$ cat config.mk
export PLATFORM = asap7
export DESIGN_NAME = mem_access_unit_flat
export DESIGN_NICKNAME = d
export VERILOG_FILES = /design/src/rtl/mem_access_unit_if.sv /design/src/rtl/mem_access_unit.sv /design/src/flat_wrapper.sv
export SDC_FILE = /design/constraint.sdc
export NUM_CORES = 1
export LEC_CHECK = 0
export BUFFER_PORTS_ARGS = -buffer_cell BUFx2_ASAP7_75t_R
export CORE_UTILIZATION = 46
export CORNER = BC
export CTS_CLUSTER_DIAMETER = 5
export DETAILED_ROUTE_END_ITERATION = 12
export PLACE_DENSITY = 0.79
export RECOVER_POWER = 25
export SLEW_MARGIN = 20
export SYNTH_ARGS = -nofsm -noshare
export SYNTH_HDL_FRONTEND = slang
export SYNTH_SLANG_ARGS = --single-unit
$ cat constraint.sdc
# times in ps, capacitances in fF
create_clock -name clk -period 430 [get_ports clk]
set_clock_uncertainty 15 [all_clocks]
set_input_delay 43 -clock clk [delete_from_list [all_inputs] [get_ports clk]]
set_output_delay 43 -clock clk [all_outputs]
set_load 5 [all_outputs]
$ cat src/rtl/mem_access_unit_if.sv
// mem_access_unit_if: data-memory request/acknowledge bus
interface mem_access_unit_if;
  logic        dm_req;
  logic        dm_we;
  logic [3:0]  dm_be;
  logic [31:0] dm_addr;
  logic [31:0] dm_wdata;
  logic [31:0] dm_rdata;
  logic        dm_ack;
  modport master(output dm_req, dm_we, dm_be, dm_addr, dm_wdata, input dm_rdata, dm_ack);
  modport slave(input dm_req, dm_we, dm_be, dm_addr, dm_wdata, output dm_rdata, dm_ack);
endinterface

$ cat src/rtl/mem_access_unit.sv
// mem_access_unit: MEM-stage load/store sequencer with stall, alignment and load extraction
module mem_access_unit #(
  parameter int TIMEOUT = 255
) (
  input  logic                      clk,
  input  logic                      rst_n,
  input  logic                      memreadM,
  input  logic                      memwriteM,
  input  logic [1:0]                memsizeM,
  input  logic                      memsignM,
  input  logic                      regwriteM,
  input  logic [31:0]               ALUoutM,
  input  logic [31:0]               writedataM,
  output logic [31:0]               MemoutM,
  output logic                      regwriteMo,
  output logic                      stallM,
  output logic                      alignerr,
  output logic                      buserr,
  mem_access_unit_if.master         dm
);
  typedef enum logic [1:0] {IDLE, WAIT, DONE} state_t;
  localparam int CW = TIMEOUT > 1 ? $clog2(TIMEOUT) : 1;
  localparam logic [CW-1:0] LAST = CW'(TIMEOUT > 0 ? TIMEOUT - 1 : 0);
  state_t r_state, w_next;
  logic [CW-1:0] r_cnt;
  logic [31:0] r_data;
  logic [1:0] r_size, r_lo;
  logic r_sign, r_rd, r_buserr;
  logic w_access, w_word, w_half, w_mis, w_start, w_to;
  logic [31:0] w_sh, w_ext;
  assign w_access = memreadM | memwriteM;
  assign w_word = memsizeM[1];
  assign w_half = memsizeM == 2'b01;
  assign w_mis = (w_half & ALUoutM[0]) | (w_word & |ALUoutM[1:0]);
  assign w_start = (r_state == IDLE) & w_access & ~w_mis;
  assign w_to = (TIMEOUT != 0) && (r_cnt == LAST);
  // load lanes are pulled down to bit 0 so byte/half extraction is a fixed slice
  assign w_sh = dm.dm_rdata >> {r_lo, 3'b000};
  assign w_ext = r_size[1] ? dm.dm_rdata :
                 r_size[0] ? {{16{r_sign & w_sh[15]}}, w_sh[15:0]} :
                             {{24{r_sign & w_sh[7]}}, w_sh[7:0]};
  // state register
  always_ff @(posedge clk)
    if (!rst_n) r_state <= IDLE;
    else r_state <= w_next;
  // next state and pipeline-facing outputs
  always_comb begin
    w_next = r_state;
    w_next = r_state == IDLE ? (w_start ? WAIT : IDLE) :
             r_state == WAIT ? ((dm.dm_ack | w_to) ? DONE : WAIT) : IDLE;
    stallM = w_start | (r_state == WAIT);
    alignerr = (r_state == IDLE) & w_access & w_mis;
    regwriteMo = regwriteM & ~stallM & ~alignerr;
    MemoutM = r_state == DONE ? r_data : 32'd0;
    buserr = r_buserr;
  end
  // bus request, captured access attributes, timeout counter and load data
  always_ff @(posedge clk)
    if (!rst_n) begin
      dm.dm_req <= 1'b0;
      dm.dm_we <= 1'b0;
      dm.dm_be <= 4'd0;
      dm.dm_addr <= 32'd0;
      dm.dm_wdata <= 32'd0;
      r_data <= 32'd0;
      r_cnt <= '0;
      r_buserr <= 1'b0;
      r_size <= 2'd0;
      r_lo <= 2'd0;
      r_sign <= 1'b0;
      r_rd <= 1'b0;
    end else begin
      r_buserr <= 1'b0;
      if (w_start) begin
        dm.dm_req <= 1'b1;
        dm.dm_we <= ~memreadM;
        dm.dm_be <= memreadM ? 4'b1111 : w_word ? 4'b1111 :
                    w_half ? (ALUoutM[1] ? 4'b1100 : 4'b0011) : 4'b0001 << ALUoutM[1:0];
        dm.dm_addr <= {ALUoutM[31:2], 2'b00};
        dm.dm_wdata <= w_word ? writedataM : w_half ? {2{writedataM[15:0]}} : {4{writedataM[7:0]}};
        r_size <= memsizeM;
        r_sign <= memsignM;
        r_lo <= ALUoutM[1:0];
        r_rd <= memreadM;
        r_cnt <= '0;
      end else if (r_state == WAIT) begin
        if (dm.dm_ack) begin
          dm.dm_req <= 1'b0;
          r_data <= r_rd ? w_ext : 32'd0;
        end else if (w_to) begin
          dm.dm_req <= 1'b0;
          r_data <= 32'd0;
          r_buserr <= 1'b1;
        end else r_cnt <= r_cnt + CW'(1);
      end
    end
endmodule

$ cat src/flat_wrapper.sv
// flat-port wrapper written by rule: the top's interface ports become plain ports
module mem_access_unit_flat 
#(
  parameter int TIMEOUT = 255
)
  (clk, rst_n, memreadM, memwriteM, memsizeM, memsignM, regwriteM, ALUoutM, writedataM, MemoutM, regwriteMo, stallM, alignerr, buserr, dm_dm_req, dm_dm_we, dm_dm_be, dm_dm_addr, dm_dm_wdata, dm_dm_rdata, dm_dm_ack);
  mem_access_unit_if dm_i ();
  input  logic clk;
  input  logic rst_n;
  input  logic memreadM;
  input  logic memwriteM;
  input  logic [1:0] memsizeM;
  input  logic memsignM;
  input  logic regwriteM;
  input  logic [31:0] ALUoutM;
  input  logic [31:0] writedataM;
  output logic [31:0] MemoutM;
  output logic regwriteMo;
  output logic stallM;
  output logic alignerr;
  output logic buserr;
  output wire logic [$bits(dm_i.dm_req)-1:0] dm_dm_req;
  output wire logic [$bits(dm_i.dm_we)-1:0] dm_dm_we;
  output wire logic [$bits(dm_i.dm_be)-1:0] dm_dm_be;
  output wire logic [$bits(dm_i.dm_addr)-1:0] dm_dm_addr;
  output wire logic [$bits(dm_i.dm_wdata)-1:0] dm_dm_wdata;
  input wire logic [$bits(dm_i.dm_rdata)-1:0] dm_dm_rdata;
  input wire logic [$bits(dm_i.dm_ack)-1:0] dm_dm_ack;
  assign dm_dm_req = dm_i.dm_req;
  assign dm_dm_we = dm_i.dm_we;
  assign dm_dm_be = dm_i.dm_be;
  assign dm_dm_addr = dm_i.dm_addr;
  assign dm_dm_wdata = dm_i.dm_wdata;
  assign dm_i.dm_rdata = dm_dm_rdata;
  assign dm_i.dm_ack = dm_dm_ack;
  mem_access_unit #(.TIMEOUT(TIMEOUT)) u_core (.clk(clk), .rst_n(rst_n), .memreadM(memreadM), .memwriteM(memwriteM), .memsizeM(memsizeM), .memsignM(memsignM), .regwriteM(regwriteM), .ALUoutM(ALUoutM), .writedataM(writedataM), .MemoutM(MemoutM), .regwriteMo(regwriteMo), .stallM(stallM), .alignerr(alignerr), .buserr(buserr), .dm(dm_i));
endmodule
==> results of run 1 <==
-- metrics by stage --
stage	cell area, µm²	worst slack [ps]	utilization [%]	total power [µW]
finish	115.1	98.67	62.15	1350
global route	115.1	85.94	62.15	1379
CTS	114.6	100.5	61.89	1351
detailed placement	100.5	97.69	54.28	734.2
global placement	100.5	100.4	54.28	733.0
floorplan	87.26	218.0	-	679.4
-- area by class of cell --
cell class / count / area (µm²)
tie: 2 / 0.08748
clock inverter: 5 / 0.4374
inverter: 128 / 5.599
multi-input combinational: 398 / 42.27
tap: 100 / 2.916
clock buffer: 27 / 6.153
fill: 930 / 70.09
timing repair buffer: 322 / 23.50
sequential: 117 / 34.12
-- worst max-delay path by stage --
stage                           start         endpoint  slack [ps]  depth (start not counted)
finish              u_core.r_state[1]       MemoutM[5]          99                          4
global route        u_core.r_state[1]       MemoutM[5]          86                          4
CTS                 u_core.r_state[1]       MemoutM[5]         100                          4
detailed placement        memsizeM[1]  u_core.r_cnt[7]          98                          6
global placement          memsizeM[1]  u_core.r_cnt[7]         100                          6
floorplan           u_core.r_state[0]       regwriteMo         218                          6
-- metal layers --
metal,GRT usage [%],vias up,wire length (µm)
M2,23.35,3905,760
M4,5.104,122,307
M3,19.80,566,991
M5,3.371,0,108
M6,0,0,0
M7,0,-,0
M1,-,2981,-
-- flip-flops by register name, summed over array words and instances, names as in the netlist --
name / count
u_core.dm.dm_req: 1
u_core.dm.dm_we: 1
u_core.r_cnt: 8
u_core.dm.dm_wdata: 32
u_core.dm.dm_be: 4
u_core.r_sign: 1
u_core.r_size: 2
u_core.dm.dm_addr: 30
u_core.r_data: 32
u_core.buserr: 1
u_core.r_state: 2
u_core.r_lo: 2
u_core.r_rd: 1
-- worst reg2reg max path, stage by stage, from the launching register on --
cell and delay (ps):
DFFHQNx1_ASAP7_75t_R 72, BUFx3_ASAP7_75t_R 48, NAND2x1_ASAP7_75t_R 11, OA211x2_ASAP7_75t_R 26
OR3x1_ASAP7_75t_R 24, AOI211x1_ASAP7_75t_R 56, OA21x2_ASAP7_75t_R 36
-- cells in the final DEF, fill, tap and decap left out, types with 8 or more instances in the layout --
master / instances
AND2x2_ASAP7_75t_R: 31
AND3x1_ASAP7_75t_R: 32
AO21x1_ASAP7_75t_R: 65
AO22x1_ASAP7_75t_R: 37
AO32x1_ASAP7_75t_R: 22
BUFx10_ASAP7_75t_R: 16
BUFx2_ASAP7_75t_R: 321
DFFHQNx1_ASAP7_75t_R: 117
INVx1_ASAP7_75t_R: 128
NAND2x1_ASAP7_75t_R: 25
NOR2x1_ASAP7_75t_R: 18
OA211x2_ASAP7_75t_R: 51
OA21x2_ASAP7_75t_R: 39
OAI21x1_ASAP7_75t_R: 8
OAI22x1_ASAP7_75t_R: 10
OR2x2_ASAP7_75t_R: 9
OR3x1_ASAP7_75t_R: 14
-- power groups by stage --
stage                     Combinational [µW]  Clock (µW)  Sequential, µW
after global placement                   257           0             476
after CTS                                280         607             464
final                                    282         603             464
after floorplan                          209           0             471
after global routing                     293         620             465
after detailed placement                 258           0             476
-- timing repair --
item / 4_1_cts / 5_1_grt
hold buffers: 103 / 9
hold endpoints to repair: 79 / 9
gates resized for setup: 0 / 0
setup buffers: 0 / 0
-- kinds of logic after synthesis --
family / after synthesis / synth area share [%]
and+or+nand+nor: 144 / 15.50
DFF: 117 / 39.12
AOI/OAI and AO/OA: 252 / 32.80
other: 1 / 0.05015
buffers and inverters: 188 / 12.17
xor gates and xnor gates: 2 / 0.3678
-- synthesized netlist by cell type, types with 2 or more instances --
cell,count,area (µm²)
INVx1_ASAP7_75t_R,128,5.599
DFFHQNx1_ASAP7_75t_R,117,34.12
AO21x1_ASAP7_75t_R,65,5.686
OA211x2_ASAP7_75t_R,51,5.949
BUFx2_ASAP7_75t_R,46,3.353
OA21x2_ASAP7_75t_R,39,3.980
AO22x1_ASAP7_75t_R,37,4.855
AND3x1_ASAP7_75t_R,32,2.799
AND2x2_ASAP7_75t_R,31,2.712
NAND2x1_ASAP7_75t_R,25,2.187
AO32x1_ASAP7_75t_R,22,2.566
NOR2x1_ASAP7_75t_R,18,1.575
OR3x1_ASAP7_75t_R,14,1.225
OAI22x1_ASAP7_75t_R,10,1.458
OR2x2_ASAP7_75t_R,9,0.7873
BUFx3_ASAP7_75t_R,8,0.6998
OAI21x1_ASAP7_75t_R,8,0.9331
AO221x1_ASAP7_75t_R,6,0.8748
AO22x2_ASAP7_75t_R,5,0.7290
AND3x4_ASAP7_75t_R,4,0.8165
BUFx6f_ASAP7_75t_R,4,0.5832
OR4x1_ASAP7_75t_R,4,0.4082
AOI211x1_ASAP7_75t_R,3,0.5249
AOI21x1_ASAP7_75t_R,3,0.3499
AND3x2_ASAP7_75t_R,2,0.2041
AO211x2_ASAP7_75t_R,2,0.4666
XOR2x2_ASAP7_75t_R,2,0.3208
==> impl.org, run 1 <==
** Synthesis
- For this run, asynchronously set or reset flops after synthesis account for 0%.
- For this run, the number of Yosys warnings is 1.
- Of the synthesized area, sequential elements account for 39.12%.
- Synthesized instance count :: 704
- Synth cell types :: 36
- Mapped Area :: 87.22 µm²
- Averaged over all synthesized cells, the footprint is 0.1239 µm².
- Counting flops and latches in the post-synthesis netlist gives 117.
- Among all flip-flop cells after synthesis, the most frequent one is DFFHQNx1_ASAP7_75t_R.

** Drt
- The pre-antenna-repair detailed-routing pass consisted of 4 iterations.
- Dividing the detail-routed wire length by the instance count gives 1.972 µm.
- After detailed routing, the number of remaining DRC violations is 0.
- ANT nets after route :: 0
- Routed wire length :: 2.167 mm
- Using the TritonRoute via totals, the vias-per-cell ratio works out to 6.892.
- The detailed router placed 7,574 vias in this run.
- The detailed router finished its first iteration with 196 violations.

** Timing
- Slew at the pin closest to its max-slew limit :: 176.7 ps
- The final number of max-transition violations came to 0.
- Across all hold checks on the routed design, the worst slack comes to 1.875 ps.
- Part of the cycle the worst path needs :: 77.05%
- Total negative slack for setup checks :: 0 ps
- The clock period could shrink to 331.3 ps.
- Number of hold violations in the final report :: 0
- Max-Slew Margin vs Limit :: 44.78%
- Endpoints failing setup :: 0
- Timing would allow up to 3018 MHz.
- Setup repair after global routing left no endpoint under its margin.

** Place
- At the end of routability-driven placement, the weighted congestion stood at 0.5761.
- Hpwl dp :: 1.498 mm
- Input and output buffers added on the ports amount to 208.
- Counting tap cells, the placed design contains a total of 955 instances.

** Setup path
- In this run the critical register-to-register path is captured at u_core.r_data[18].
- Critical Path RT :: 372 ps
- Together, buffers and inverters on the worst path number 2.
- The worst register-to-register path has a depth of 6.
- Category of cells accounting for the largest share of critical-path delay :: simple AND/OR/NAND/NOR gates
- Startpoint class of the critical path :: flip-flop
- For this run, the slowest stage of the critical path takes 69 ps.
- Worst path slowest cell :: NAND2x1_ASAP7_75t_R
- Startpoint of the worst-slack reg-to-reg timing path :: u_core.r_lo[0]
- The worst register-to-register path has a setup slack of 133 ps.
- Ordered list of cells on the worst path :: INVx1, NAND2x1, NOR2x1, BUFx2
- Setup CP Type :: reg -> out
- Worst endpoint data arrival time :: 273 ps
- Along the worst path, the maximum fanout reaches 25.
- STA classifies the critical path endpoint as an output pin.

** Clock network
- Clock tree synthesis inserted a total of 17 buffers.
- CTS built an H-tree with a depth of 4.
- Worst-case clock buffer depth :: 2
- Clock-pin slew was measured on the worst setup and hold paths at 12 ps.
- Worst-Skew Late Latency :: 61 ps
- TritonCTS clock tree :: done
- Number of sinks handled by clock tree synthesis :: 117
- CTS Root Buffer Type :: BUFx4_ASAP7_75t_R

** Power
- The internal power of the cells totals 996.3 µW.
- For this design the total switching power over the nets is 353.3 µW.
- Switching part of the total power :: 26.18%
- Worst IR Drop VDD :: 4258 µV
- Logic pwr share :: 20.9%
- In this run, the clock network consumes 44.7% of the power.
- Leakage :: 0.07085 µW
- Power density normalized to cell area :: 11,730 nW/µm²
- Share of power burned in registers :: 34.4%

** Worst hold path
- Hold Path Class :: in -> reg
- In this run the most critical hold path is launched from ALUoutM[0].
- The path with the worst hold slack has its endpoint at u_core.r_lo[0].
- The worst hold path passes through 3 cells.

** Die
- The floorplan step set the die height to 15.77 µm.
- The core region is 185.2 µm².
- The floorplan has 50 rows.
- From left edge to right edge, the die measures 15.77 µm.
- The die covers 248.7 µm².
- For this design the top-level I/O count stands at 211.
- Once the floorplan was initialized, standard cells occupied 47.10% of the core.

** Finish
- 0 antenna diodes ended up in the layout.
- Compared with the post-synthesis result, the final layout area differs by 31.95%.
- In the final layout, the share of cells above drive strength 1 is 50.25%.
- The finished layout holds 1,099 standard cells, fillers aside.
- After the last flow step, the layout net total stands at 1,091.

** Global routing
- The first global-routing pass estimated 3.378 mm of wire.
- Global routing finished with a remaining overflow of 0.
- Entering global routing, the biggest net connects 59 pins.
- The via count of the first global-routing pass came to 7,010.
- Aggregate global-route resource usage :: 10.51%

** Job
- Max Cap Violations :: 0

** Status
- The flow ran to the end, and the final reports show no timing, DRC or antenna violations.
No activity file was read; power rests on OpenSTA's default activity.
==> inputs of run 2 (changes only) <==
--- a/config.mk
+++ b/config.mk
@@ -5,12 +5,13 @@
 export SDC_FILE = /design/constraint.sdc
 export NUM_CORES = 1
 export LEC_CHECK = 0
+export ABC_AREA = 1
 export BUFFER_PORTS_ARGS = -buffer_cell BUFx2_ASAP7_75t_R
 export CORE_UTILIZATION = 46
 export CORNER = BC
 export CTS_CLUSTER_DIAMETER = 5
 export DETAILED_ROUTE_END_ITERATION = 12
-export PLACE_DENSITY = 0.79
+export PLACE_DENSITY = 0.81
 export RECOVER_POWER = 25
 export SLEW_MARGIN = 20
 export SYNTH_ARGS = -nofsm -noshare
==> constraint.sdc (replaced) <==
# times in ps, capacitances in fF
create_clock -name clk -period 280 [get_ports clk]
set_clock_uncertainty 15 [all_clocks]
set_input_delay 28 -clock clk [delete_from_list [all_inputs] [get_ports clk]]
set_output_delay 28 -clock clk [all_outputs]
set_load 5 [all_outputs]
==> impl.org, run 2 <==
** Status
- The run finished with clean final reports.

** Synthesis
- Post-synth top cells :: INVx1_ASAP7_75t_R (145), DFFHQNx1_ASAP7_75t_R (117), OAI21x1_ASAP7_75t_R (87)
- After synthesis, flip-flops and latches occupy 35.67% of the total area.
- Post-synth top flop :: DFFHQNx1_ASAP7_75t_R
- Synthesized instance count :: 814
- Of the total synthesized cell area, the portion taken by AND, OR, NAND and NOR gates is 16.71%.
- DFFHQNx1_ASAP7_75t_R takes more of the synthesized area than any other cell.
- Summing the areas of all xor and xnor instances in the mapped netlist gives 0.8384% of the synthesized area.
- In this run the cell area of the synthesized design comes to 95.65 µm².
- By area the synthesized netlist is led by DFFHQNx1_ASAP7_75t_R (36%), OAI21x1_ASAP7_75t_R (11%), AOI21x1_ASAP7_75t_R (10%), INVx1_ASAP7_75t_R (6.6%), AO21x1_ASAP7_75t_R (6.4%).
- The synthesized design contains 117 register bits.
- A synthesized cell averages 0.1175 µm².
- Adder-cell share of the synthesized area :: 0%
- By area, the combinational part of the netlist is dominated by compound AO/OA/AOI/OAI gates.
- The top cell type by area accounts for 35.67% of the synthesized area.
- For this run, the number of Yosys warnings is 1.
- Compound-cell area share of the yosys netlist :: 35.26%
- Async SR Flop Fraction :: 0%
- After synthesis, the netlist uses 25 different library cells.
- Dominant cell by count in the synthesized netlist :: INVx1_ASAP7_75t_R

** Worst hold path
- Hold wc startpoint :: dm_dm_rdata[7]
- Hold Path Class :: in -> reg

** Global routing
- M4 usage in global routing :: 5.523%
- In the global route stage, M2 resource usage came out at 23.86%.
- M3 is the most crowded layer.
- Maximum number of pins on one net before global-route repair :: 47
- Grt M3 use :: 25.61%
- Wire length of the first global-routing pass :: 4.146 mm
- The via count of the first global-routing pass is 8,583.
- Across every metal layer, demand over resource in global routing totals 12.08%.
- Final global-route overflow total :: 0

** Setup path
- The startpoint identified for the worst register-to-register timing path is u_core.r_lo[0].
- Maximum cell stage delay along the critical path :: 39 ps
- Category of cells accounting for the largest share of critical-path delay :: buffers and inverters
- Critical path peak fanout :: 26
- Type of destination of the critical path :: output pin
- The setup path with the least slack is of type reg -> out.
- Startpoint class of the critical path :: flip-flop
- Critical Path RT :: 237 ps
- The most critical setup path has its startpoint at u_core.r_state[0].
- Worst path slowest cell :: DFFHQNx1_ASAP7_75t_R
- The number of buffers and inverters on the critical path is 2.
- Walking the worst path, the cells encountered are OA21x2, AND2x2, NAND2x2, BUFx6f, NAND2x1, BUFx2.
- Worst endpoint data arrival time :: 218 ps

** Place
- The wire-length estimate of the detail-placed layout is 1.658 mm.
- Buffers placed on the I/O ports in this run total 208.
- The congestion estimate from routability-driven global placement came to 0.5832.
- Placed instance area :: 112.0 µm²

** Die
- The initial utilization of the core area, before any placement, comes to 46.53%.
- Measured along the x axis, the die boundary spans 16.42 µm.
- In this run the standard cell core region covers 205.5 µm².
- The floorplan step set the die height to 16.42 µm.
- During I/O placement, the number of pins put on the boundary was 211.
- Rows :: 53
- Die area :: 269.6 µm²

** Timing
- After layout, the worst path uses 93.04% of the clock period.
- Measured against its own limit, the worst slew margin works out to 60.90%.
- Fin. max-slew vios :: 0
- At the pin with the least slew margin, the transition time is 125.1 ps.
- Based on the critical path, the design can be clocked at up to 3839 MHz.
- Unrepaired setup endpoints after global routing :: false
- Period minus WS final :: 260.5 ps
- Total negative slack for setup checks :: 0 ps
- Endpoints failing setup :: 0
- Number of hold violations in the final report :: 0

** Finish
- Post-Layout Inst Area :: 142.4 µm²
- After filler insertion, the fill cell instance count of the layout stands at 903.
- Top Registers :: u_core.dm.dm_wdata: 32 flops, u_core.r_data: 32 flops, u_core.dm.dm_addr: 30 flops
- Nets :: 1,445
- Synthesis-to-finish area growth :: 48.92%
- Leaving out fill and tap cells, the most frequent cell in the layout is BUFx2_ASAP7_75t_R.
- Share of post-route cells with drive strength above 1 :: 51.00%
- Number of antenna diodes :: 0
- Commonest cells after routing, fill and taps aside :: BUFx2_ASAP7_75t_R (537), INVx1_ASAP7_75t_R (144), DFFHQNx1_ASAP7_75t_R (117)

** Power
- Worst IR Drop VDD :: 6057 µV
- Summed over all cells, the static leakage comes to 0.08836 µW.
- Overall power :: 2067 µW
- Power density normalized to cell area :: 14,510 nW/µm²

** Drt
- Routed wire length :: 2.884 mm
- First-pass DRT Iterations :: 4
- DRC errors left :: 0
- The first routing iteration left 171 violations.
- Routed wirelength normalized by instance count :: 1.977 µm
- After detailed routing, the number of vias per cell comes to 6.452.
- The routed layout has 9,414 vias.
- ANT nets after route :: 0

** Clock network
- The root buffer cell chosen for the clock tree is BUFx4_ASAP7_75t_R.
- TritonCTS built the clock tree.
- Number of sinks handled by clock tree synthesis :: 117
- In this run the deepest clock path goes through 2 buffers.
- Clock-pin slew was measured on the worst setup and hold paths at 12 ps.
- At the later pin of the worst-skew pair, clock insertion delay measures 64 ps.
- Number of levels in the clock H-tree :: 4
- After clock tree synthesis, the setup repair step added 0 buffers.
- Cts bufs inserted :: 17

** Job
- The tool flagged a number of max-cap violations equal to 0.
-- run 2: cell types whose count changed in the layout (fill, tap and decap cells not counted), sizes merged, moves of 22 or more --
cell | before | now
AO22 | 42 | 0
AO32 | 22 | 0
AOI21 | 3 | 86
BUF | 349 | 583
INV | 133 | 158
NAND2 | 26 | 51
NOR2 | 18 | 49
OA211 | 51 | 8
OAI21 | 8 | 87
-- run 2: per-layer routing --
layer	up-vias	routed length, µm
M3	723	1475
M1	3674	-
M5	0	130
M7	-	0
M2	4861	891
M4	156	387
M6	0	0
-- run 2: cell type report --
class / count / area (µm²) / share of cell area (%)
Multi-Input combinational cell: 490 / 50.51 / 35.46
Inverter: 149 / 6.605 / 4.637
Clock buffer: 20 / 4.476 / 3.143
Timing Repair Buffer: 563 / 41.66 / 29.25
Clock inverter: 12 / 1.895 / 1.331
Tie cell: 2 / 0.08748 / 0.06142
Tap cell: 106 / 3.091 / 2.170
Sequential cell: 117 / 34.12 / 23.95
-- run 2: kinds of logic after synthesis --
logic type,count (synthesis)
AO/OA/AOI/OAI,306
buffers and inverters,206
flip-flops,117
AND/OR/NAND/NOR,179
other,1
XOR/XNOR,5
-- run 2: final timing paths --
kind                                  to  slack, ps  cells after the start
setup reg to reg        u_core.r_data[9]         24                      9
hold reg to reg   u_core.dm.dm_wdata[31]         22                      1
hold / removal          u_core.r_data[7]          3                      6
setup / recovery                  stallM         19                      6
-- run 2: repair_timing --
item,4_1_cts,5_1_grt
hold buffers,230,99
gates resized for setup,0,3
endpoints found under the setup margin,0,1
endpoints found under the hold margin,115,63
-- run 2: where the power goes --
group,internal (µW),switching (µW)
logic,232,293
registers,685,28.1
clock network,491,337
-- run 2: metrics by stage --
step / setup slack, ps / utilization (%) / hold slack, ps / cells
final: 19.49 / 69.29 / 2.523 / 1459
after global routing: 6.171 / 69.29 / 0.2223 / 1459
after CTS: 5.191 / 65.75 / -20.35 / 1360
after detailed placement: 41.54 / 54.50 / 20.63 / 1098
after global placement: 43.01 / 54.50 / 20.80 / 1098
after floorplan: 75.42 / - / 15.62 / 815
-- run 2: worst reg2reg max path: stages (launching register included) --
cell and delay (ps):
DFFHQNx1_ASAP7_75t_R 60, INVx2_ASAP7_75t_R 40, NOR2x1_ASAP7_75t_R 16, NOR2x1_ASAP7_75t_R 14, NOR2x1_ASAP7_75t_R 14, OAI21x1_ASAP7_75t_R 36
OAI21x1_ASAP7_75t_R 14, BUFx2_ASAP7_75t_R 17, AOI21x1_ASAP7_75t_R 8, BUFx2_ASAP7_75t_R 16
==> inputs of run 3 (changes only) <==
--- a/config.mk
+++ b/config.mk
@@ -13,6 +13,7 @@
 export DETAILED_ROUTE_END_ITERATION = 12
 export PLACE_DENSITY = 0.81
 export RECOVER_POWER = 25
+export REMOVE_ABC_BUFFERS = 1
 export SLEW_MARGIN = 20
 export SYNTH_ARGS = -nofsm -noshare
 export SYNTH_HDL_FRONTEND = slang
==> impl.org, run 3 (synthesis gave the netlist of run 2 again) <==
** Drt
- The first TritonRoute pass finished after 4 iterations.
- Routed wirelength normalized by instance count :: 2.194 µm
- For this block, the via count after detailed routing is 9,646.
- In the detailed route, the total length drawn on M4 is 501 µm.
- After detailed routing, the wire length on M2 is 950 µm.
- Detailed-routed wire length on M3 :: 1.570 mm
- DRC violation total after the first TritonRoute iteration :: 158
- After detailed routing, the number of remaining DRC violations is 0.
- After detailed routing, the number of vias per cell comes to 6.689.
- ANT nets after route :: 0
- Summed over all layers, the routed wires come to 3.164 mm.

** Finish
- The largest registers in the layout are u_core.dm.dm_wdata: 32 flops, u_core.r_data: 32 flops, u_core.dm.dm_addr: 30 flops.
- Summing all non-filler instances in the final layout gives an area of 141.7 µm².
- Share of post-route cells with drive strength above 1 :: 50.45%
- Leaving out fill and tap cells, the most frequent cell in the layout is BUFx2_ASAP7_75t_R.
- Commonest cells after routing, fill and taps aside :: BUFx2_ASAP7_75t_R (517), INVx1_ASAP7_75t_R (144), DFFHQNx1_ASAP7_75t_R (117)
- Final core utilization :: 68.95%
- The repair_antennas step left the layout with diodes totalling 0.
- The final layout contains 1,428 nets.
- For this run, the number of standard cells in the final layout without fillers is 1,442.
- Compared with the post-synthesis result, the final layout area differs by 48.19%.

** Timing
- The final number of max-transition violations was 0.
- Endpoints failing setup :: 0
- Number of hold violations in the final report :: 0
- Based on the critical path, the design can be clocked at up to 3665 MHz.
- The routed design could run at a clock period as short as 272.8 ps.
- Min Hold Slack :: 1.281 ps
- Max-Slew Margin vs Limit :: 58.38%
- At the pin with the least slew margin, the transition time is 133.2 ps.
- The final critical path takes up 97.44% of the cycle.
- Unrepaired setup endpoints after global routing :: false

** Job
- The tool flagged a number of max-cap violations equal to 0.

** Place
- Routability-driven placement finished with a final weighted congestion of 0.5807.
- The count of buffers added on input and output ports is 208.
- Once detailed placement completed, the half-perimeter wirelength came to 1.645 mm.
- Cell total after placement :: 1,097
- Placed instance area :: 112.0 µm²

** Status
- The flow ran to the end, and the final reports show no timing, DRC or antenna violations.

** Clock network
- CTS Root Buffer Type :: BUFx4_ASAP7_75t_R
- Worst-Skew Late Latency :: 63 ps
- Cts bufs inserted :: 17
- Worst-case clock buffer depth :: 2
- TritonCTS built the clock tree.
- After clock tree synthesis, the clock-pin slew on the worst setup and hold paths is 12 ps.
- In this run the number of H-tree levels came out at 4.
- Number of sinks handled by clock tree synthesis :: 117

** Die
- The die covers 269.6 µm².
- The floorplan has 53 rows.
- Die width :: 16.42 µm
- Core ar. :: 205.5 µm²
- 211 I/O pins were placed.
- Effective utilization at floorplan :: 46.53%
- Die height :: 16.42 µm

** Setup path
- STA classifies the critical path endpoint as an output pin.
- Along the worst path, the maximum fanout reaches 28.
- For the worst setup path, the data required time is 237 ps.
- The critical path is of the reg -> out type.
- Data on the critical path arrives at its endpoint at 230 ps.
- Startpoint class of the critical path :: flip-flop

** Global routing
- Vias in the first global route :: 8,658
- Final global-route overflow total :: 0
- The first global-routing pass estimated 4.400 mm of wire.
- Aggregate global-route resource usage :: 12.91%
- Entering global routing, the biggest net connects 47 pins.

** Power
- In this run the power density over the cells is 14,920 nW/µm².
- In this run the static leakage power is 0.08872 µW.
- Worst IR Drop VDD :: 5365 µV

** Worst hold path
- Hold Path Class :: in -> reg
## run 3: cell type report
class / count / area [µm²]
clock inverters: 11 / 1.648
fillers: 837 / 63.82
flip-flops and latches: 117 / 34.12
repair buffers: 546 / 40.82
inverters: 149 / 6.605
multi-input cells: 490 / 50.56
clock buffers: 21 / 4.797
tie cells: 2 / 0.08748
well taps: 106 / 3.091
## run 3: critical path, stage by stage, from the launching register on
cell	delay (ps)
DFFHQNx1_ASAP7_75t_R	45
OA21x2_ASAP7_75t_R	19
AND2x2_ASAP7_75t_R	18
NAND2x2_ASAP7_75t_R	17
BUFx10_ASAP7_75t_R	29
NAND2x2_ASAP7_75t_R	13
BUFx3_ASAP7_75t_R	18
## run 3: timing repair
| action | in CTS | in global routing |
|---|---|---|
| cloned | 0 | 1 |
| setup buffers | 0 | 2 |
| hold buffers | 227 | 83 |
| pin swaps | 0 | 1 |
| setup endpoints to repair | 2 | 1 |
| endpoints found under the hold margin | 108 | 44 |
| resized for setup | 6 | 6 |
## run 3: power by group
group / internal, µW / leakage (µW) / switching, µW
Sequential: 686 / 0.0191 / 31.2
Combinational: 233 / 0.0639 / 300
Clock: 522 / 0.00566 / 342
Total: 1440 / 0.0887 / 673
## run 3: layer usage
layer	track usage, %	share of wire (%)	vias up
M7	0	0.063	-
M5	3.125	4.4	2
M1	-	-	3640
M3	26.62	50	904
M2	27.19	30	4941
M4	6.010	16	157
M6	0	0.032	2
## run 3: metrics by stage
| stage | setup slack, ps | setup TNS [ps] | total power [µW] |
|---|---|---|---|
| after CTS | 3.384 | 0 | 2061 |
| after global placement | 48.80 | 0 | 1140 |
| final | 7.176 | 0 | 2114 |
| after global routing | 2.189 | 0 | 2151 |
| after detailed placement | 45.72 | 0 | 1142 |
| after floorplan | -86.70 | -6018 | 1015 |
## run 3: final timing paths
path	endpoint	slack [ps]	from	cells past startpoint
worst max-delay path	stallM	7	u_core.r_state[0]	6
worst min-delay path	u_core.dm.dm_addr[12]	1	ALUoutM[12]	5
worst max register to register	u_core.dm.dm_addr[25]	16	u_core.r_state[0]	8
worst min register to register	u_core.dm.dm_wdata[6]	21	u_core.dm.dm_wdata[6]	1
